## config.mk

```make
export PLATFORM = ihp-sg13g2
export DESIGN_NAME = mc_sequencer_flat
export DESIGN_NICKNAME = d
export VERILOG_FILES = /design/src/rtl/mc_sequencer_pkg.sv /design/src/rtl/mc_sequencer_if.sv /design/src/rtl/mc_opclass.sv /design/src/rtl/mc_sequencer.sv /design/src/flat_wrapper.sv
export SDC_FILE = /design/constraint.sdc
export NUM_CORES = 1
export LEC_CHECK = 0
export ABC_AREA = 1
export ABC_CLOCK_PERIOD_IN_PS = 1800
export BUFFER_PORTS_ARGS = -buffer_cell sg13g2_buf_2
export CORE_MARGIN = 22
export CORE_UTILIZATION = 55
export CTS_CLUSTER_DIAMETER = 30
export DETAILED_ROUTE_END_ITERATION = 10
export PLACE_DENSITY = 0.85
export SETUP_SLACK_MARGIN = 0.02
export SYNTH_ARGS = -nofsm -noshare
export SYNTH_HDL_FRONTEND = slang
export SYNTH_SLANG_ARGS = --single-unit
export TNS_END_PERCENT = 20
```

## constraint.sdc

```tcl
create_clock -name clk -period 1.8 [get_ports clk]
set_input_delay 0.36 -clock clk [delete_from_list [all_inputs] [get_ports clk]]
set_output_delay 0.36 -clock clk [all_outputs]
set_load 0.02 [all_outputs]
```

## src/rtl/mc_sequencer_pkg.sv

```systemverilog
// Shared types and constants for the multi-cycle control sequencer.
package mc_sequencer_pkg;

    typedef enum logic [2:0] {
        StIdle   = 3'd0,
        StFetch  = 3'd1,
        StDecode = 3'd2,
        StExec   = 3'd3,
        StMem    = 3'd4,
        StWb     = 3'd5,
        StTrap   = 3'd6
    } state_e;

    // ins[6:0] opcodes recognised by the sequencer
    localparam logic [6:0] OpR   = 7'b0110011;
    localparam logic [6:0] OpI   = 7'b0010011;
    localparam logic [6:0] OpLw  = 7'b0000011;
    localparam logic [6:0] OpSw  = 7'b0100011;
    localparam logic [6:0] OpBeq = 7'b1100011;
    localparam logic [6:0] OpJal = 7'b1101111;

    // One-hot instruction class; all-zero means illegal
    typedef struct packed {
        logic r;
        logic i;
        logic lw;
        logic sw;
        logic beq;
        logic jal;
    } opclass_t;

    localparam logic [1:0] PcSrcPc4    = 2'b00;
    localparam logic [1:0] PcSrcBranch = 2'b01;
    localparam logic [1:0] PcSrcJump   = 2'b10;
    localparam logic [1:0] PcSrcEntry  = 2'b11;

    localparam logic [1:0] CauseNone    = 2'b00;
    localparam logic [1:0] CauseIllegal = 2'b01;
    localparam logic [1:0] CauseTimeout = 2'b10;

endpackage

```

## src/rtl/mc_sequencer_if.sv

```systemverilog
// Control/handshake bundle between the sequencer and the datapath/memory.
interface mc_sequencer_if #(
    parameter int unsigned CNT_W = 32
);
    logic             run;
    logic             INT;
    logic [6:0]       opCode;
    logic             zero;
    logic             mem_ready;
    logic             mem_sel;
    logic             mem_rd;
    logic             mem_wr;
    logic             ir_we;
    logic             reg_we;
    logic             Mem2Reg;
    logic             wb_pc4;
    logic             ALUSrc;
    logic             pc_we;
    logic [1:0]       pc_src;
    logic             busy;
    logic             trap;
    logic [1:0]       trap_cause;
    logic [CNT_W-1:0] retired;

    // Sequencer side
    modport master (
        input  run, INT, opCode, zero, mem_ready,
        output mem_sel, mem_rd, mem_wr, ir_we, reg_we, Mem2Reg, wb_pc4, ALUSrc,
        output pc_we, pc_src, busy, trap, trap_cause, retired
    );

    // Datapath / memory side
    modport slave (
        output run, INT, opCode, zero, mem_ready,
        input  mem_sel, mem_rd, mem_wr, ir_we, reg_we, Mem2Reg, wb_pc4, ALUSrc,
        input  pc_we, pc_src, busy, trap, trap_cause, retired
    );

endinterface

```

## src/rtl/mc_opclass.sv

```systemverilog
// Combinational opcode classifier: 7-bit opcode to one-hot class plus illegal flag.
module mc_opclass
    import mc_sequencer_pkg::*;
(
    input  logic [6:0] opCode,
    output opclass_t   cls,
    output logic       illegal
);

    // Decode opcode to one-hot class
    always_comb begin
        cls = '0;
        case (opCode)
            OpR:     cls.r   = 1'b1;
            OpI:     cls.i   = 1'b1;
            OpLw:    cls.lw  = 1'b1;
            OpSw:    cls.sw  = 1'b1;
            OpBeq:   cls.beq = 1'b1;
            OpJal:   cls.jal = 1'b1;
            default: cls     = '0;
        endcase
        illegal = ~|cls;
    end

endmodule

```

## src/rtl/mc_sequencer.sv

```systemverilog
// Multi-cycle FETCH/DECODE/EXEC/MEM/WB control sequencer with retire counter and trap.
module mc_sequencer
    import mc_sequencer_pkg::*;
#(
    parameter int unsigned TIMEOUT = 16,
    parameter int unsigned CNT_W   = 32
) (
    input logic            clk,
    input logic            rst_n,
    mc_sequencer_if.master bus
);

    localparam int unsigned WaitW = (TIMEOUT > 1) ? $clog2(TIMEOUT) : 1;
    localparam logic [WaitW-1:0] WaitMax = WaitW'(TIMEOUT - 1);

    state_e           state_q, state_d;
    logic [WaitW-1:0] wait_q, wait_d;
    opclass_t         class_q, class_d;
    logic [1:0]       cause_q, cause_d;
    logic             trap_q;
    logic [CNT_W-1:0] retired_q;
    logic             retire;
    opclass_t         dec_cls;
    logic             dec_illegal;

    mc_opclass u_opclass (
        .opCode  (bus.opCode),
        .cls     (dec_cls),
        .illegal (dec_illegal)
    );

    // State, wait counter, latched class, trap and retire counter
    always_ff @(posedge clk or negedge rst_n) begin
        if (!rst_n) begin
            state_q   <= StIdle;
            wait_q    <= '0;
            class_q   <= '0;
            cause_q   <= CauseNone;
            trap_q    <= 1'b0;
            retired_q <= '0;
        end else begin
            state_q   <= state_d;
            wait_q    <= wait_d;
            class_q   <= class_d;
            cause_q   <= cause_d;
            trap_q    <= trap_q | (state_d == StTrap);
            retired_q <= retire ? retired_q + CNT_W'(1) : retired_q;
        end
    end

    // Next state and control outputs
    always_comb begin
        state_d     = state_q;
        wait_d      = wait_q;
        class_d     = class_q;
        cause_d     = cause_q;
        retire      = 1'b0;
        bus.mem_sel = 1'b0;
        bus.mem_rd  = 1'b0;
        bus.mem_wr  = 1'b0;
        bus.ir_we   = 1'b0;
        bus.reg_we  = 1'b0;
        bus.Mem2Reg = 1'b0;
        bus.wb_pc4  = 1'b0;
        bus.ALUSrc  = 1'b0;
        bus.pc_we   = 1'b0;
        bus.pc_src  = PcSrcPc4;
        unique case (state_q)
            StIdle: begin
                if (bus.run) state_d = StFetch;
            end
            StFetch: begin
                bus.mem_rd = 1'b1;
                if (bus.mem_ready) begin
                    bus.ir_we = 1'b1;
                    wait_d    = '0;
                    state_d   = StDecode;
                end else if (wait_q == WaitMax) begin
                    state_d = StTrap;
                    cause_d = CauseTimeout;
                end else begin
                    wait_d = wait_q + WaitW'(1);
                end
            end
            StDecode: begin
                class_d = dec_cls;
                if (dec_illegal) begin
                    state_d = StTrap;
                    cause_d = CauseIllegal;
                end else begin
                    state_d = StExec;
                end
            end
            StExec: begin
                bus.ALUSrc = class_q.i | class_q.lw | class_q.sw;
                if (class_q.beq) begin
                    retire     = 1'b1;
                    bus.pc_src = bus.zero ? PcSrcBranch : PcSrcPc4;
                end else if (class_q.lw || class_q.sw) begin
                    state_d = StMem;
                end else if (class_q.r || class_q.i || class_q.jal) begin
                    state_d = StWb;
                end else begin
                    // Unreachable: DECODE never passes an illegal class
                    state_d = StTrap;
                    cause_d = CauseIllegal;
                end
            end
            StMem: begin
                bus.mem_sel = 1'b1;
                bus.mem_rd  = class_q.lw;
                bus.mem_wr  = class_q.sw;
                if (bus.mem_ready) begin
                    wait_d = '0;
                    if (class_q.sw) retire = 1'b1;
                    else            state_d = StWb;
                end else if (wait_q == WaitMax) begin
                    state_d = StTrap;
                    cause_d = CauseTimeout;
                end else begin
                    wait_d = wait_q + WaitW'(1);
                end
            end
            StWb: begin
                bus.reg_we  = 1'b1;
                bus.Mem2Reg = class_q.lw;
                bus.wb_pc4  = class_q.jal;
                bus.pc_src  = class_q.jal ? PcSrcJump : PcSrcPc4;
                retire      = 1'b1;
            end
            StTrap: begin
                state_d = StTrap;
            end
            default: begin
                state_d = StIdle;
            end
        endcase
        // Interrupt redirects the PC only at retire; the instruction's own writes still occur
        if (retire) begin
            bus.pc_we = 1'b1;
            if (bus.INT) bus.pc_src = PcSrcEntry;
            state_d = bus.run ? StFetch : StIdle;
        end
    end

    // Status outputs
    always_comb begin
        bus.busy       = (state_q != StIdle) && (state_q != StTrap);
        bus.trap       = trap_q;
        bus.trap_cause = cause_q;
        bus.retired    = retired_q;
    end

endmodule

```

## src/flat_wrapper.sv

```systemverilog
// flat-port wrapper written by rule: the top's interface ports become plain ports
module mc_sequencer_flat import mc_sequencer_pkg::*;
#(
    parameter int unsigned TIMEOUT = 16,
    parameter int unsigned CNT_W   = 32
)
  (clk, rst_n, bus_run, bus_INT, bus_opCode, bus_zero, bus_mem_ready, bus_mem_sel, bus_mem_rd, bus_mem_wr, bus_ir_we, bus_reg_we, bus_Mem2Reg, bus_wb_pc4, bus_ALUSrc, bus_pc_we, bus_pc_src, bus_busy, bus_trap, bus_trap_cause, bus_retired);
  mc_sequencer_if #(.CNT_W(CNT_W)) bus_i ();
  input logic clk;
  input logic rst_n;
  input wire logic [$bits(bus_i.run)-1:0] bus_run;
  input wire logic [$bits(bus_i.INT)-1:0] bus_INT;
  input wire logic [$bits(bus_i.opCode)-1:0] bus_opCode;
  input wire logic [$bits(bus_i.zero)-1:0] bus_zero;
  input wire logic [$bits(bus_i.mem_ready)-1:0] bus_mem_ready;
  output wire logic [$bits(bus_i.mem_sel)-1:0] bus_mem_sel;
  output wire logic [$bits(bus_i.mem_rd)-1:0] bus_mem_rd;
  output wire logic [$bits(bus_i.mem_wr)-1:0] bus_mem_wr;
  output wire logic [$bits(bus_i.ir_we)-1:0] bus_ir_we;
  output wire logic [$bits(bus_i.reg_we)-1:0] bus_reg_we;
  output wire logic [$bits(bus_i.Mem2Reg)-1:0] bus_Mem2Reg;
  output wire logic [$bits(bus_i.wb_pc4)-1:0] bus_wb_pc4;
  output wire logic [$bits(bus_i.ALUSrc)-1:0] bus_ALUSrc;
  output wire logic [$bits(bus_i.pc_we)-1:0] bus_pc_we;
  output wire logic [$bits(bus_i.pc_src)-1:0] bus_pc_src;
  output wire logic [$bits(bus_i.busy)-1:0] bus_busy;
  output wire logic [$bits(bus_i.trap)-1:0] bus_trap;
  output wire logic [$bits(bus_i.trap_cause)-1:0] bus_trap_cause;
  output wire logic [$bits(bus_i.retired)-1:0] bus_retired;
  assign bus_i.run = bus_run;
  assign bus_i.INT = bus_INT;
  assign bus_i.opCode = bus_opCode;
  assign bus_i.zero = bus_zero;
  assign bus_i.mem_ready = bus_mem_ready;
  assign bus_mem_sel = bus_i.mem_sel;
  assign bus_mem_rd = bus_i.mem_rd;
  assign bus_mem_wr = bus_i.mem_wr;
  assign bus_ir_we = bus_i.ir_we;
  assign bus_reg_we = bus_i.reg_we;
  assign bus_Mem2Reg = bus_i.Mem2Reg;
  assign bus_wb_pc4 = bus_i.wb_pc4;
  assign bus_ALUSrc = bus_i.ALUSrc;
  assign bus_pc_we = bus_i.pc_we;
  assign bus_pc_src = bus_i.pc_src;
  assign bus_busy = bus_i.busy;
  assign bus_trap = bus_i.trap;
  assign bus_trap_cause = bus_i.trap_cause;
  assign bus_retired = bus_i.retired;
  mc_sequencer #(.TIMEOUT(TIMEOUT), .CNT_W(CNT_W)) u_core (.clk(clk), .rst_n(rst_n), .bus(bus_i));
endmodule
```

## ihp-sg13g2_excerpts/config.mk

```make
# Some lines of ihp-sg13g2/config.mk
# A value set with ?= is a default, which the design's own settings replace.
export DONT_USE_CELLS += \
sg13g2_lgcp_1 \
sg13g2_sighold \
sg13g2_slgcp_1 \
sg13g2_dfrbp_2
export CORE_MARGIN ?= 17.5
export PLACE_DENSITY ?= 0.65
export MIN_ROUTING_LAYER    ?= Metal2
export MAX_ROUTING_LAYER    ?= Metal5
```

## ihp-sg13g2_excerpts/tech.lef

```lef
# Some lines of ihp-sg13g2/lef/sg13g2_tech.lef
LAYER Metal2
  TYPE ROUTING ;
  DIRECTION VERTICAL ;
  PITCH 0.48 ;
  WIDTH 0.20 ;
END Metal2
LAYER Metal3
  TYPE ROUTING ;
  DIRECTION HORIZONTAL ;
  PITCH 0.42 ;
  WIDTH 0.20 ;
END Metal3
LAYER Metal4
  TYPE ROUTING ;
  DIRECTION VERTICAL ;
  PITCH 0.48 ;
  WIDTH 0.20 ;
END Metal4
LAYER Metal5
  TYPE ROUTING ;
  DIRECTION HORIZONTAL ;
  PITCH 0.42 ;
  WIDTH 0.20 ;
END Metal5
# Some lines of ihp-sg13g2/lef/sg13g2_stdcell.lef
SITE CoreSite
  CLASS CORE ;
  SIZE 0.48 BY 3.78 ;
END CoreSite
```

## ihp-sg13g2_excerpts/setRC.tcl

```tcl
# Some lines of ihp-sg13g2/setRC.tcl
# kohm/um and pF/um, for estimates until the routed wires are extracted.
set_layer_rc -layer Metal2 -resistance 2.53519E-03 -capacitance 1.69121E-04
set_layer_rc -layer Metal3 -resistance 1.54329E-03 -capacitance 1.82832E-04
set_layer_rc -layer Metal4 -resistance 6.31424E-04 -capacitance 1.66454E-04
set_layer_rc -layer Metal5 -resistance 6.84051E-04 -capacitance 8.57431E-05
set_wire_rc -signal -resistance 2.07259E-03 -capacitance 1.73072E-04
set_wire_rc -clock -resistance 2.48603E-03 -capacitance 1.44812E-04
```

## ihp-sg13g2_excerpts/cells.lib

```liberty
/* Excerpt of the cell library that the flow read, with its values unchanged. Cells: for some kinds
   of gate, the type with the most total area after synthesis (run 1). Some cells of the worst setup
   path after layout (run 1) are included. Delay tables are given for some arcs of that path. Where
   several tables fit an arc's edges, the slowest sets its delay; tables that set no delay on this
   path are left out. Further tables are examples, with their first few index points only.
   Everything else is left out. */
/* ihp-sg13g2/lib/sg13g2_stdcell_typ_1p20V_25C.lib */
library (sg13g2_stdcell_typ_1p20V_25C) {
  delay_model : table_lookup;
  capacitive_load_unit (1,pf);
  leakage_power_unit : "1pW";
  time_unit : "1ns";
  voltage_unit : "1V";
  input_threshold_pct_fall : 50;
  input_threshold_pct_rise : 50;
  nom_temperature : 25;
  nom_voltage : 1.2;
  output_threshold_pct_fall : 50;
  output_threshold_pct_rise : 50;
  slew_lower_threshold_pct_fall : 20;
  slew_lower_threshold_pct_rise : 20;
  slew_upper_threshold_pct_fall : 80;
  slew_upper_threshold_pct_rise : 80;
  operating_conditions (sg13g2_stdcell_typ_1p20V_25C) {
    process : 1;
    temperature : 25;
    voltage : 1.2;
  }
  lu_table_template (TIMING_DELAY_7x7ds1) {
    variable_1 : input_net_transition;
    variable_2 : total_output_net_capacitance;
  }
  power_lut_template (passive_POWER_7x1ds1) {
    variable_1 : input_transition_time;
  }
  cell (sg13g2_dfrbpq_1) {
    area : 48.9888;
    cell_leakage_power : 510.516;
    pin (Q) {
      direction : "output";
      function : "IQ";
      max_capacitance : 0.3;
    }
    pin (CLK) {
      direction : "input";
      capacitance : 0.00276968;
      internal_power () {
        rise_power (passive_POWER_7x1ds1) {
          index_1 ("0.0186, 0.0966, 0.174");
          values ( \
            "0.0110468, 0.0106605, 0.0106869" \
          );
        }
      }
    }
    pin (D) {
      direction : "input";
      capacitance : 0.00141962;
    }
    pin (RESET_B) {
      direction : "input";
      capacitance : 0.00508666;
    }
    ff (IQ,IQN) {
      clear : "RESET_B'";
      clocked_on : "CLK";
      next_state : "D";
    }
  }
  cell (sg13g2_inv_1) {
    area : 5.4432;
    cell_leakage_power : 63.0032;
    pin (Y) {
      direction : "output";
      function : "!(A)";
      max_capacitance : 0.3;
    }
    pin (A) {
      direction : "input";
      capacitance : 0.00286745;
    }
  }
  cell (sg13g2_nand2_1) {
    area : 7.2576;
    cell_leakage_power : 81.2456;
    pin (Y) {
      direction : "output";
      function : "!(A*B)";
      max_capacitance : 0.3;
    }
    pin (A) {
      direction : "input";
      capacitance : 0.00288593;
    }
    pin (B) {
      direction : "input";
      capacitance : 0.00297812;
    }
  }
  cell (sg13g2_nand2_2) {
    area : 10.8864;
    pin (Y) {
      direction : "output";
      function : "!(A*B)";
      max_capacitance : 0.6;
      timing () {
        related_pin : "B";
        timing_sense : negative_unate;
        timing_type : combinational;
        cell_rise (TIMING_DELAY_7x7ds1) {
          index_1 ("0.0186, 0.0966, 0.174, 0.3294, 0.6408, 1.263, 2.5074");
          index_2 ("0.001, 0.0468, 0.078, 0.1296, 0.216, 0.36, 0.6");
          values ( \
            "0.0246127, 0.0903247, 0.133784, 0.205462, 0.325464, 0.525477, 0.858124", \
            "0.0487727, 0.133504, 0.17829, 0.250165, 0.370137, 0.570481, 0.902809", \
            "0.0611994, 0.168046, 0.21761, 0.292105, 0.412426, 0.612261, 0.945095", \
            "0.0776601, 0.22231, 0.28416, 0.370306, 0.49817, 0.700453, 1.03333", \
            "0.0970966, 0.301209, 0.384331, 0.496352, 0.649772, 0.871069, 1.21215", \
            "0.117837, 0.402762, 0.52099, 0.672913, 0.87744, 1.15228, 1.53852", \
            "0.135257, 0.528177, 0.697817, 0.918504, 1.20165, 1.57283, 2.06489" \
          );
        }
      }
    }
    pin (A) {
      direction : "input";
      capacitance : 0.00559162;
    }
    pin (B) {
      direction : "input";
      capacitance : 0.00571313;
    }
  }
  cell (sg13g2_nor2_1) {
    area : 7.2576;
    cell_leakage_power : 82.9235;
    pin (Y) {
      direction : "output";
      function : "!(A+B)";
      max_capacitance : 0.3;
    }
    pin (A) {
      direction : "input";
      capacitance : 0.00304068;
    }
    pin (B) {
      direction : "input";
      capacitance : 0.00291906;
    }
  }
  cell (sg13g2_nor3_2) {
    area : 16.3296;
    pin (Y) {
      direction : "output";
      function : "!(A+B+C)";
      max_capacitance : 0.6;
      timing () {
        related_pin : "C";
        timing_sense : negative_unate;
        timing_type : combinational;
        cell_rise (TIMING_DELAY_7x7ds1) {
          index_1 ("0.0186, 0.0966, 0.174, 0.3294, 0.6408, 1.263, 2.5074");
          index_2 ("0.001, 0.0468, 0.078, 0.1296, 0.216, 0.36, 0.6");
          values ( \
            "0.0462979, 0.253526, 0.390759, 0.617562, 0.997037, 1.62928, 2.68308", \
            "0.0695274, 0.282839, 0.420789, 0.648393, 1.02916, 1.66096, 2.71514", \
            "0.0837911, 0.313448, 0.451341, 0.678827, 1.05892, 1.69223, 2.74592", \
            "0.103388, 0.372808, 0.514885, 0.74282, 1.1224, 1.75539, 2.80949", \
            "0.131708, 0.469908, 0.631673, 0.872589, 1.25616, 1.88833, 2.94145", \
            "0.171893, 0.606864, 0.806901, 1.08925, 1.50625, 2.1514, 3.20189", \
            "0.229713, 0.794729, 1.05377, 1.40776, 1.91268, 2.63493, 3.73142" \
          );
        }
      }
    }
    pin (A) {
      direction : "input";
      capacitance : 0.00575969;
    }
    pin (B) {
      direction : "input";
      capacitance : 0.0057518;
    }
    pin (C) {
      direction : "input";
      capacitance : 0.00557185;
    }
  }
  cell (sg13g2_o21ai_1) {
    area : 9.072;
    pin (Y) {
      direction : "output";
      function : "!((A1+A2)*B1)";
      max_capacitance : 0.3;
      timing () {
        related_pin : "B1";
        timing_sense : negative_unate;
        timing_type : combinational;
        when : "(!A1 * A2)";
        cell_rise (TIMING_DELAY_7x7ds1) {
          index_1 ("0.0186, 0.0966, 0.174, 0.3294, 0.6408, 1.263, 2.5074");
          index_2 ("0.001, 0.0234, 0.039, 0.0648, 0.108, 0.18, 0.3");
          values ( \
            "0.0262113, 0.103863, 0.156151, 0.242507, 0.386914, 0.627693, 1.0289", \
            "0.049992, 0.147256, 0.200681, 0.287231, 0.43188, 0.672791, 1.0747", \
            "0.0625123, 0.18345, 0.241251, 0.329751, 0.474512, 0.715363, 1.11694", \
            "0.0802571, 0.241576, 0.311932, 0.411152, 0.56194, 0.803997, 1.20556", \
            "0.103777, 0.328262, 0.421662, 0.547293, 0.722422, 0.979961, 1.38616", \
            "0.13537, 0.446501, 0.576663, 0.744918, 0.972709, 1.28196, 1.72688", \
            "0.176977, 0.604649, 0.788552, 1.02673, 1.33513, 1.7471, 2.29607" \
          );
        }
      }
    }
    pin (A1) {
      direction : "input";
      capacitance : 0.00337155;
    }
    pin (A2) {
      direction : "input";
      capacitance : 0.0033406;
    }
    pin (B1) {
      direction : "input";
      capacitance : 0.00320963;
    }
  }
  cell (sg13g2_xnor2_1) {
    area : 14.5152;
    cell_leakage_power : 194.767;
    pin (Y) {
      direction : "output";
      function : "!(A^B)";
      max_capacitance : 0.3;
    }
    pin (A) {
      direction : "input";
      capacitance : 0.00562179;
    }
    pin (B) {
      direction : "input";
      capacitance : 0.00508831;
    }
  }
}
```

### Word level (Yosys, flattened, before mapping)

Index checks and enable logic that the tools add are counted.

| operators by class | value |
|---|---|
| reductions and logical operators | 11 |
| mux-type cells | 47 |
| $add $sub $neg | 2 |
| equality and inequality tests | 22 |
| bitwise operators | 3 |

Operator list:

| operator | number |
|---|---|
| 32-bit by 1-bit adder with 32-bit output, second input constant | 1 |
| 3-bit 2-to-1 mux | 9 |
| 2-bit 2-to-1 mux | 11 |
| 3-bit one-hot mux with 7 select lines | 1 |
| 1-bit 2-to-1 mux | 20 |
| 7-bit by 6-bit equality test with 1-bit output, second input constant | 2 |
| 7-bit equality test, second input constant | 2 |
| 3-bit equality test, second input constant | 4 |
| 2-bit != test, second input constant | 6 |
| 4-bit 2-to-1 mux | 2 |
| 7-bit by 2-bit equality test with 1-bit output, second input constant | 1 |
| 7-bit by 5-bit equality test with 1-bit output, second input constant | 1 |
| 7-bit AND reduction | 1 |
| 3-bit by 2-bit equality test with 1-bit output, second input constant | 2 |
| 2-bit one-hot mux with 3 select lines | 1 |
| 3-bit nonzero test | 2 |
| 6-bit OR reduction | 1 |
| 4-bit by 1-bit adder with 4-bit output, second input constant | 1 |
| 4-bit equality test, second input constant | 1 |
| 2-bit one-hot mux with 2 select lines | 1 |
| 3-bit by 1-bit equality test with 1-bit output, second input constant | 1 |
| 3-bit zero test | 1 |
| 1-bit logical OR | 3 |
| 3-bit != test, second input constant | 1 |
| 7 further kinds | 9 |

| word-level totals | value |
|---|---|
| bits in registers | 48 |
| input bits | 13 |
| output and inout port bits | 47 |
| logic and storage cells | 96 |

### Depth between registers and ports, before layout

Gate-level depths: netlist (run 1).

| depth | value |
|---|---|
| word-level depth | 9 |
| mapped depth | 14 |
| mapped depth without buffers | 13 |

### Hierarchy

A second synthesis (run 1) with hierarchy kept.

| unflattened totals | value |
|---|---|
| cells, all modules | 286 |
| area total of the unflattened synthesis | 4443.4 um^2 |

By module, submodules not included:

| module | cells an instance | area an instance (um^2) | sequential area each (um^2) | instances |
|---|---|---|---|---|
| mc_sequencer | 265 | 4272.9 | 2351.5 | 1 |
| mc_opclass | 21 | 170.6 | 0.0 | 1 |

### Worst setup path before layout (run 1)

OpenSTA, ideal clock, no wires.

| timing | value |
|---|---|
| path kind | register -> register |
| start point | register u_core.state_q[2] |
| end point | register u_core.retired_q[10], in the netlist u_core.bus.retired[10] |
| required time | 1675 ps |
| period minus slack after synthesis | 1576 ps |
| slack | 224 ps |
| setup time | 125 ps |
| arrival time | 1450 ps |
| cell stages (with the launch flop) | 14 |
| buffers on the path | 1 |
| cells stage by stage | dfrbpq_1 -> buf_16 -> inv_8 -> nor3_2 -> nand3_1 -> nand2_2 -> nand2_1 -> nor2b_1 -> nand2_2 -> nor2b_2 -> nand2_2 -> nor3_2 -> nand2_1 -> xnor2_1 |

| between the ends | value |
|---|---|
| longest elaborated chain between the ends | 2 |
| elaborated cells on any way between the ends | 4 |
| classes of those cells | eq/ne (3); mux (1) |

RTL lines:

| element | RTL line | source |
|---|---|---|
| from (decl) | mc_sequencer.sv:16 | `state_e state_q, state_d;` |
| from (signal assigned) | mc_sequencer.sv:35 | `state_q <= StIdle;` |
| from (signal assigned) | mc_sequencer.sv:42 | `state_q <= state_d;` |
| 3-bit equality test or 3-bit by 2-bit equality test with 1-bit output (tied branches) | mc_sequencer.sv:68 | `unique case (state_q)` |
| 1-bit one-hot mux with 3 select lines * | mc_sequencer.sv:68 |  |
| to (signal assigned) | mc_sequencer.sv:47 | `retired_q <= retire ? retired_q + CNT_W'(1) : retired_q;` |
| to (decl) | mc_sequencer.sv:21 | `logic [CNT_W-1:0] retired_q;` |

Mark *: on every way between the ends. The rest lies on a longest branch, timed or not.
A chain may end at the register's enable or synchronous reset.

### Worst setup path in the final report (run 1)

| timing | value |
|---|---|
| start point | register u_core.state_q[1] |
| end point | output bus_pc_src[0] |

| between the ends | value |
|---|---|
| longest elaborated chain between the ends | 4 |
| elaborated cells on any way between the ends | 7 |
| classes of those cells | eq/ne (3); mux (4) |

RTL lines:

| element | RTL line | source |
|---|---|---|
| 3-bit equality test or 3-bit by 2-bit equality test with 1-bit output (tied branches) | mc_sequencer.sv:68 |  |
| 2-bit one-hot mux with 2 select lines | mc_sequencer.sv:68 |  |
| 2-bit 2-to-1 mux | mc_sequencer.sv:141 | `if (bus.INT) bus.pc_src = PcSrcEntry;` |
| 2-bit 2-to-1 mux * | mc_sequencer.sv:139 | `if (retire) begin` |
| to (decl) | flat_wrapper.sv:25 | `output wire logic [$bits(bus_i.pc_src)-1:0] bus_pc_src;` |

Marks and branches as above.

### Cells and area after synthesis (run 1), for the excerpt's cell types

Instances and area:

| cell type | number | area of all instances (um^2) |
|---|---|---|
| dfrbpq_1 | 48 | 2351.5 |
| nand2_1 | 38 | 275.8 |
| nor2_1 | 35 | 254.0 |
| inv_1 | 43 | 234.1 |
| xnor2_1 | 15 | 217.7 |
| o21ai_1 | 12 | 108.9 |
| nor3_2 | 6 | 98.0 |
| nand2_2 | 3 | 32.7 |
| types not in the excerpt (18) | 85 | 912.5 |
| all cells | 285 | 4485.1 |

### Worst setup path after layout (run 1), arc by arc

Loads are pin plus wire capacitance. Wire resistance can move a delay away from a plain table lookup.

| start of the path | value |
|---|---|
| path kind | register -> output |
| clock arrival at the launching flip-flop | 0.2222 ns |

Arcs:

| cell type | arc | transitions | input wire delay (ns) | input slew (ns) | fanout | load capacitance (pF) | cell delay (ns) | arrival at the output (ns) |
|---|---|---|---|---|---|---|---|---|
| dfrbpq_2 | CLK to Q | rise to fall | 0.0000 | 0.0436 | 7 | 0.0305 | 0.2187 | 0.4408 |
| buf_1 | A to X | fall to fall | 0.0005 | 0.0593 | 3 | 0.0181 | 0.1123 | 0.5537 |
| nor3_2 | C to Y | fall to rise | 0.0002 | 0.0647 | 4 | 0.0178 | 0.1375 | 0.6913 |
| nand3_1 | C to Y | rise to fall | 0.0002 | 0.1467 | 1 | 0.0069 | 0.1324 | 0.8240 |
| nand2_2 | B to Y | fall to rise | 0.0000 | 0.0860 | 4 | 0.0224 | 0.0835 | 0.9076 |
| buf_2 | A to X | rise to rise | 0.0004 | 0.0670 | 6 | 0.0297 | 0.1236 | 1.0315 |
| nand2_1 | A to Y | rise to fall | 0.0003 | 0.0705 | 2 | 0.0077 | 0.0772 | 1.1090 |
| o21ai_1 | B1 to Y | fall to rise | 0.0000 | 0.0617 | 1 | 0.0034 | 0.0490 | 1.1580 |
| buf_2 | A to X | rise to rise | 0.0000 | 0.0771 | 1 | 0.0238 | 0.1193 | 1.2773 |

| end of the path | value |
|---|---|
| arrival time | 1.2777 ns |
| required time | 1.4400 ns |
| slack | 0.1623 ns |

==> impl_metrics.json, run 1 <==
{
  "drt-initial-drc-count": 116,
  "clockBufferDepth": 2,
  "p_per_area_nw_per_um2": 570.6,
  "diodes": 0,
  "ctsHoldBuffers": 0,
  "die_w_microns": 134.3,
  "finalClockSkew_ns": 0.005952,
  "design.core.area_sq_um": 7804,
  "hold_viol_final": 0,
  "cp.depth": 8,
  "ys_ff_latch": 48,
  "synthesis.area_sq_um": 4485,
  "slew_viol_final": 0,
  "tapCellCount": 0,
  "tns_ns": 0,
  "crit_path_end_kind": "output port",
  "layout_common_cells": "buf_2, dfrbpq_1, inv_1",
  "ios": 60,
  "rr_startpoint": "u_core.state_q[0]",
  "fin_crit_ns": 1.638,
  "vias": 2050,
  "port_buffers": 59,
  "r2r_cells": 11,
  "synth_top_cell_area_share_pct": 52.43,
  "track_usage_pct": 6.299,
  "num_rows": 23,
  "critPathLaunch": "u_core.state_q[1]",
  "crit_chain": "buf_1 > nor3_2 > nand3_1 > nand2_2 > buf_2 > nand2_1 > o21ai_1 > buf_2",
  "cp_num_buf_inv": 3,
  "finalSetupViolCount": 0,
  "critical_path.most_common_cell": "buf_2",
  "synth-main-ff-cell": "dfrbpq_1",
  "cts_max_level": 3,
  "drc": 0,
  "max_freq_mhz": 610.6,
  "p_leak_nw": 189.6,
  "crit_path_max_fanout": 7,
  "arrival_ns": 1.28,
  "hp-class": "reg2reg",
  "die_area_sq_um": 18040,
  "rsz0062_at_grt": "yes",
  "critPathKind": "reg2out",
  "synth.area.top_cells": "dfrbpq_1, nand2_1, nor2_1",
  "insertion_delay_ns": 0.23,
  "wirelength_microns": 8047,
  "cap_violations": 0,
  "initial_core_util_pct": 57.48,
  "ant_nets": 0,
  "critPathMaxStageDelay_ns": 0.22,
  "ir_drop_mv": 11.52,
  "clockRootBuffer": "buf_4",
  "grt_antenna_before_repair": 0,
  "first_pass_iters": 4,
  "crit_path_start_kind": "flip-flop",
  "grt_max_degree": 9,
  "syn_area_per_cell_sq_um": 15.74,
  "syn_nets": 298,
  "final.period_utilization_pct": 90.98,
  "layout-drive-gt1-share_pct": 22.95,
  "clkTransAtPathRegs_ns": 0.04,
  "slowest_stage": "dfrbpq_2",
  "yosys_warnings": 1,
  "cp.required_ns": 1.44,
  "numCtsBuffers": 9,
  "syn_to_final_growth_pct": 15.82,
  "rrSetupSlack_ns": 0.18,
  "n_fill_cell": 399,
  "grt_pass1_vias": 2092,
  "p_total_mw": 2.964,
  "r2r_end": "u_core.bus.retired[29]",
  "worstMarginPinSlew_ns": 0.2471,
  "final_common_cell": "buf_2",
  "viasPerCell": 5.601,
  "yosys.area.top_type": "dfrbpq_1",
  "wire_per_inst_microns": 21.99,
  "crit_end": "bus_pc_src[0]",
  "ys_seq_area_share_pct": 52.43,
  "dpl.hpwl_microns": 6665,
  "grt_overflow": 0,
  "outcome": "completed",
  "drv_fanout": 0,
  "syn_inst": 285,
  "die_h_microns": 134.3,
  "synthDistinctLibCells": 26,
  "grt_pass1_wl_microns": 12530,
  "cts_tree": "built",
  "timing.slew.headroom_pct": 90.14,
  "crit_family": "simple AND/OR/NAND/NOR gates",
  "gp_congestion": 0.5177,
  "numClockSinks": 48,
  "nNetsFinal": 381
}
[where the power goes]
| part | switching, mW | internal (mW) |
|---|---|---|
| registers | 0.123 | 1.68 |
| clock network | 0.211 | 0.184 |
| logic | 0.460 | 0.300 |
| total | 0.795 | 2.17 |
[worst min-delay path by stage]
stage,start,to,slack [ns],cells past startpoint
after floorplan,u_core.wait_q[1],u_core.wait_q[1],0.26,2
after global placement,u_core.bus.retired[31],u_core.bus.retired[31],0.27,1
after detailed placement,u_core.bus.trap,u_core.bus.trap,0.28,1
after CTS,u_core.bus.trap,u_core.bus.trap,0.29,1
after global routing,u_core.bus.retired[30],u_core.bus.retired[30],0.30,1
final,u_core.bus.trap,u_core.bus.trap,0.29,1
[sequential cells by signal, summed over array words and instances (netlist names)]
name / flops
u_core.bus.retired: 32
u_core.bus.trap: 1
u_core.wait_q: 4
u_core.class_q: 6
u_core.bus.trap_cause: 2
u_core.state_q: 3
[layout make-up]
| cell class | instances | area, sq um | share of cell area [%] |
|---|---|---|---|
| Clock buffer | 9 | 130.6 | 2.515 |
| Inverter | 44 | 252.2 | 4.855 |
| Multi-Input combinational cell | 191 | 1813 | 34.89 |
| Sequential cell | 48 | 2353 | 45.30 |
| Timing Repair Buffer | 74 | 645.9 | 12.43 |
[cell usage after synthesis (2+ instances only)]
library cell  number
a21o_1             4
a21oi_1           17
a22oi_1            3
dfrbpq_1          48
inv_1             43
nand2_1           38
nand2_2            3
nand2b_1           4
nand3_1           14
nand4_1            6
nor2_1            35
nor2_2             2
nor2b_1            8
nor2b_2            2
nor3_1            12
nor3_2             6
nor4_1             2
o21ai_1           12
xnor2_1           15
xor2_1             5
[worst register-to-register path: stages, from the launching register on]
cell and delay (ns):
dfrbpq_1 0.26, inv_1 0.13, nor3_2 0.14, inv_1 0.08
nand2_1 0.06, nor2_2 0.08, nor2_2 0.14, nand4_1 0.19
nor3_2 0.20, nand4_1 0.13, nand2_1 0.06, nand2_1 0.05
[kinds of logic after synthesis]
family	share of synthesized area, %
compound gates	8.048
xor+xnor	6.473
buf+inv	7.160
flops	52.43
simple gates	25.89
[stage by stage]
stage	util [%]	instances	setup slack (ns)	cell area, sq um	hold slack [ns]
3_3_place_gp	64.66	355	0.2402	5046	0.2701
2_1_floorplan	-	285	0.2243	4485	0.2613
4_1_cts	66.33	364	0.06025	5176	0.2910
6_report	66.57	366	0.1623	5195	0.2891
3_5_place_dp	64.66	355	0.1839	5046	0.2762
5_1_grt	66.57	366	0.01616	5195	0.3036
[layer usage]
metal	global-route usage, %	wire [microns]
Metal5	0	0
Metal4	0	174
Metal3	9.149	3210
Metal2	17.07	4663
[timing repair]
| action | CTS | global route |
|---|---|---|
| endpoints found under the setup margin | 0 | 4 |
| gates resized for setup | 0 | 2 |
| setup buffers | 0 | 2 |
Power figures use the tool's default switching activity.
==> run 2, diff against run 1 <==
--- a/config.mk
+++ b/config.mk
@@ -5,7 +5,6 @@
 export SDC_FILE = /design/constraint.sdc
 export NUM_CORES = 1
 export LEC_CHECK = 0
-export ABC_AREA = 1
 export ABC_CLOCK_PERIOD_IN_PS = 1800
 export BUFFER_PORTS_ARGS = -buffer_cell sg13g2_buf_2
 export CORE_MARGIN = 22
==> run 2 against run 1 <==
First-iteration DRC count rose by 0.86%. Sequential share of layout area fell by 0.41 points. Critical path type unchanged. Critical endpoint is now bus_pc_src[1]. Design area rose by 0.84%. Synthesized cell count fell by 9.5%. Clock-buffer cell count did not move.
==> impl_metrics.json, run 2 <==
{
  "outcome": "completed",
  "viasPerCell": 5.865,
  "hold_slack_ns": 0.2803,
  "worst_slack_ns": 0.1970,
  "critical_path.most_common_cell": "and2_1",
  "p_total_mw": 2.686,
  "drt-initial-drc-count": 117,
  "slew_viol_final": 0,
  "wire_per_inst_microns": 23.79,
  "yosys.area.top_type": "dfrbpq_1",
  "dpl.hpwl_microns": 6544,
  "critPathMaxStageDelay_ns": 0.24,
  "slowest_stage": "dfrbpq_1",
  "yosysMostFrequentCell": "dfrbpq_1",
  "synthesis.area_sq_um": 4483,
  "die_h_microns": 134.3,
  "yosys_warnings": 1,
  "intPower_mw": 2.040,
  "clkTransAtPathRegs_ns": 0.04,
  "clockBufferDepth": 2,
  "arrival_ns": 1.24,
  "combPwrFrac_pct": 21.7,
  "finalSetupViolCount": 0,
  "postLayoutCoreUtil_pct": 67.12,
  "grt_pass1_wl_microns": 12440,
  "critPathKind": "reg2out",
  "die_w_microns": 134.3,
  "fin_crit_ns": 1.603,
  "layout_common_cells": "buf_2, dfrbpq_1, buf_1",
  "track_usage_pct": 6.282,
  "clockRootBuffer": "buf_4",
  "p_leak_nw": 193.6,
  "numClockSinks": 48,
  "final_common_cell": "buf_2",
  "timing.slew.headroom_pct": 84.00,
  "crit_family": "simple AND/OR/NAND/NOR gates",
  "tns_ns": 0,
  "diodes": 0,
  "synth_top_cell_area_share_pct": 52.45,
  "ios": 60,
  "vias": 2000,
  "gp_congestion": 0.5417,
  "p_sw_uw": 645.1,
  "pwr-share-seq_pct": 63.4,
  "worstMarginPinSlew_ns": 0.4012,
  "initial_core_util_pct": 57.45,
  "crit_path_max_fanout": 8,
  "ant_nets": 0,
  "swShare_pct": 24.02,
  "synth.area.top_cells": "dfrbpq_1, xnor2_1, xor2_1",
  "cap_violations": 0,
  "crit_path_start_kind": "flip-flop",
  "ctsHoldBuffers": 0,
  "largest_reg_flops": 32,
  "fin_area_sq_um": 5238,
  "hold_viol_final": 0,
  "drc": 0,
  "numCtsBuffers": 9,
  "grt_antenna_before_repair": 0,
  "cp.required_ns": 1.44,
  "dp_cells": 329,
  "die_area_sq_um": 18030,
  "placed_area_sq_um": 5082,
  "cts_max_level": 3,
  "syn_area_per_cell_sq_um": 17.38,
  "ys_seq_area_share_pct": 52.45,
  "layout-drive-gt1-share_pct": 22.58,
  "port_buffers": 59,
  "synthDistinctLibCells": 31,
  "rsz0062_at_grt": "no",
  "grt_overflow": 0,
  "cp_num_buf_inv": 2,
  "drv_fanout": 0,
  "tapCellCount": 0,
  "ys_ff_latch": 48,
  "cts_tree": "built",
  "hp-class": "reg2reg",
  "grt_pass1_vias": 1968,
  "finalClockSkew_ns": 0.003527,
  "first_pass_iters": 4,
  "nNetsFinal": 356,
  "design.core.area_sq_um": 7804,
  "dpl_worst_slack_ns": 0.2513,
  "crit_chain": "buf_1 > nor2b_1 > and2_1 > and2_1 > a21o_1 > buf_2",
  "yosys-top-cells-count": "dfrbpq_1, nor2_1, xnor2_1",
  "wirelength_microns": 8113,
  "num_rows": 23,
  "insertion_delay_ns": 0.22,
  "clock_power_share_pct": 14.8,
  "crit_path_end_kind": "output port",
  "stdcell_count": 341,
  "p_per_area_nw_per_um2": 512.7,
  "grt_max_degree": 9,
  "synth-main-ff-cell": "dfrbpq_1",
  "max_freq_mhz": 623.8,
  "syn_to_final_growth_pct": 16.84,
  "final.period_utilization_pct": 89.05,
  "n_fill_cell": 362,
  "syn_nets": 271,
  "ir_drop_mv": 4.508,
  "syn_inst": 258
}
[run 2: kinds of logic after synthesis]
| family | count (synthesis) | share of synthesized area, % |
|---|---|---|
| simple gates | 109 | 22.66 |
| buf+inv | 24 | 3.683 |
| mux | 3 | 1.214 |
| xor+xnor | 32 | 10.36 |
| compound gates | 42 | 9.628 |
| flops | 48 | 52.45 |
[run 2: final cells by class]
cell class	instances	area [sq um]	area share [%]
Clock buffer	9	130.6	2.494
Inverter	18	97.98	1.870
Multi-Input combinational cell	186	1970	37.62
Sequential cell	48	2351	44.89
Timing Repair Buffer	80	687.7	13.13
[run 2: what timing repair did]
action                     4_1_cts  5_1_grt
setup buffers                    0        3
setup endpoints to repair        0        2
gates resized for setup          0        1
hold endpoints to repair         0        0
[run 2: worst reg2reg max path: stages (launching register included)]
cell	delay [ns]
dfrbpq_1	0.23
nand4_1	0.20
nor4_1	0.22
o21ai_1	0.25
buf_1	0.17
nor2_1	0.12
xor2_1	0.11
[run 2: layer usage]
layer   share of wire [%]  global-route usage, %  routed length (microns)  vias up
Metal5                  0                      0                        0        -
Metal3                 43                  9.606                     3491       22
Metal2                 56                  16.38                     4514      893
Metal1                  -                      -                        -     1085
Metal4                1.3                      0                      107        0
[run 2: final timing paths]
path                                         from                endpoint  slack [ns]  cells past startpoint
min in group asynchronous                   rst_n   u_core.bus.retired[0]        0.37                      1
hold reg to reg            u_core.bus.retired[31]  u_core.bus.retired[31]        0.28                      1
setup / recovery                u_core.state_q[2]           bus_pc_src[1]        0.20                      6
hold / removal             u_core.bus.retired[31]  u_core.bus.retired[31]        0.28                      1
max in group asynchronous                   rst_n       u_core.state_q[0]        0.90                      3
setup reg to reg            u_core.bus.retired[7]  u_core.bus.retired[18]        0.38                      6
[run 2: power by group through the flow]
stage | registers, mW | clock network [mW] | logic, mW
2_1_floorplan | 1.71 | 0 | 0.384
3_3_place_gp | 1.72 | 0 | 0.570
3_5_place_dp | 1.72 | 0 | 0.583
4_1_cts | 1.70 | 0.408 | 0.584
5_1_grt | 1.72 | 0.442 | 0.640
6_report | 1.70 | 0.398 | 0.584
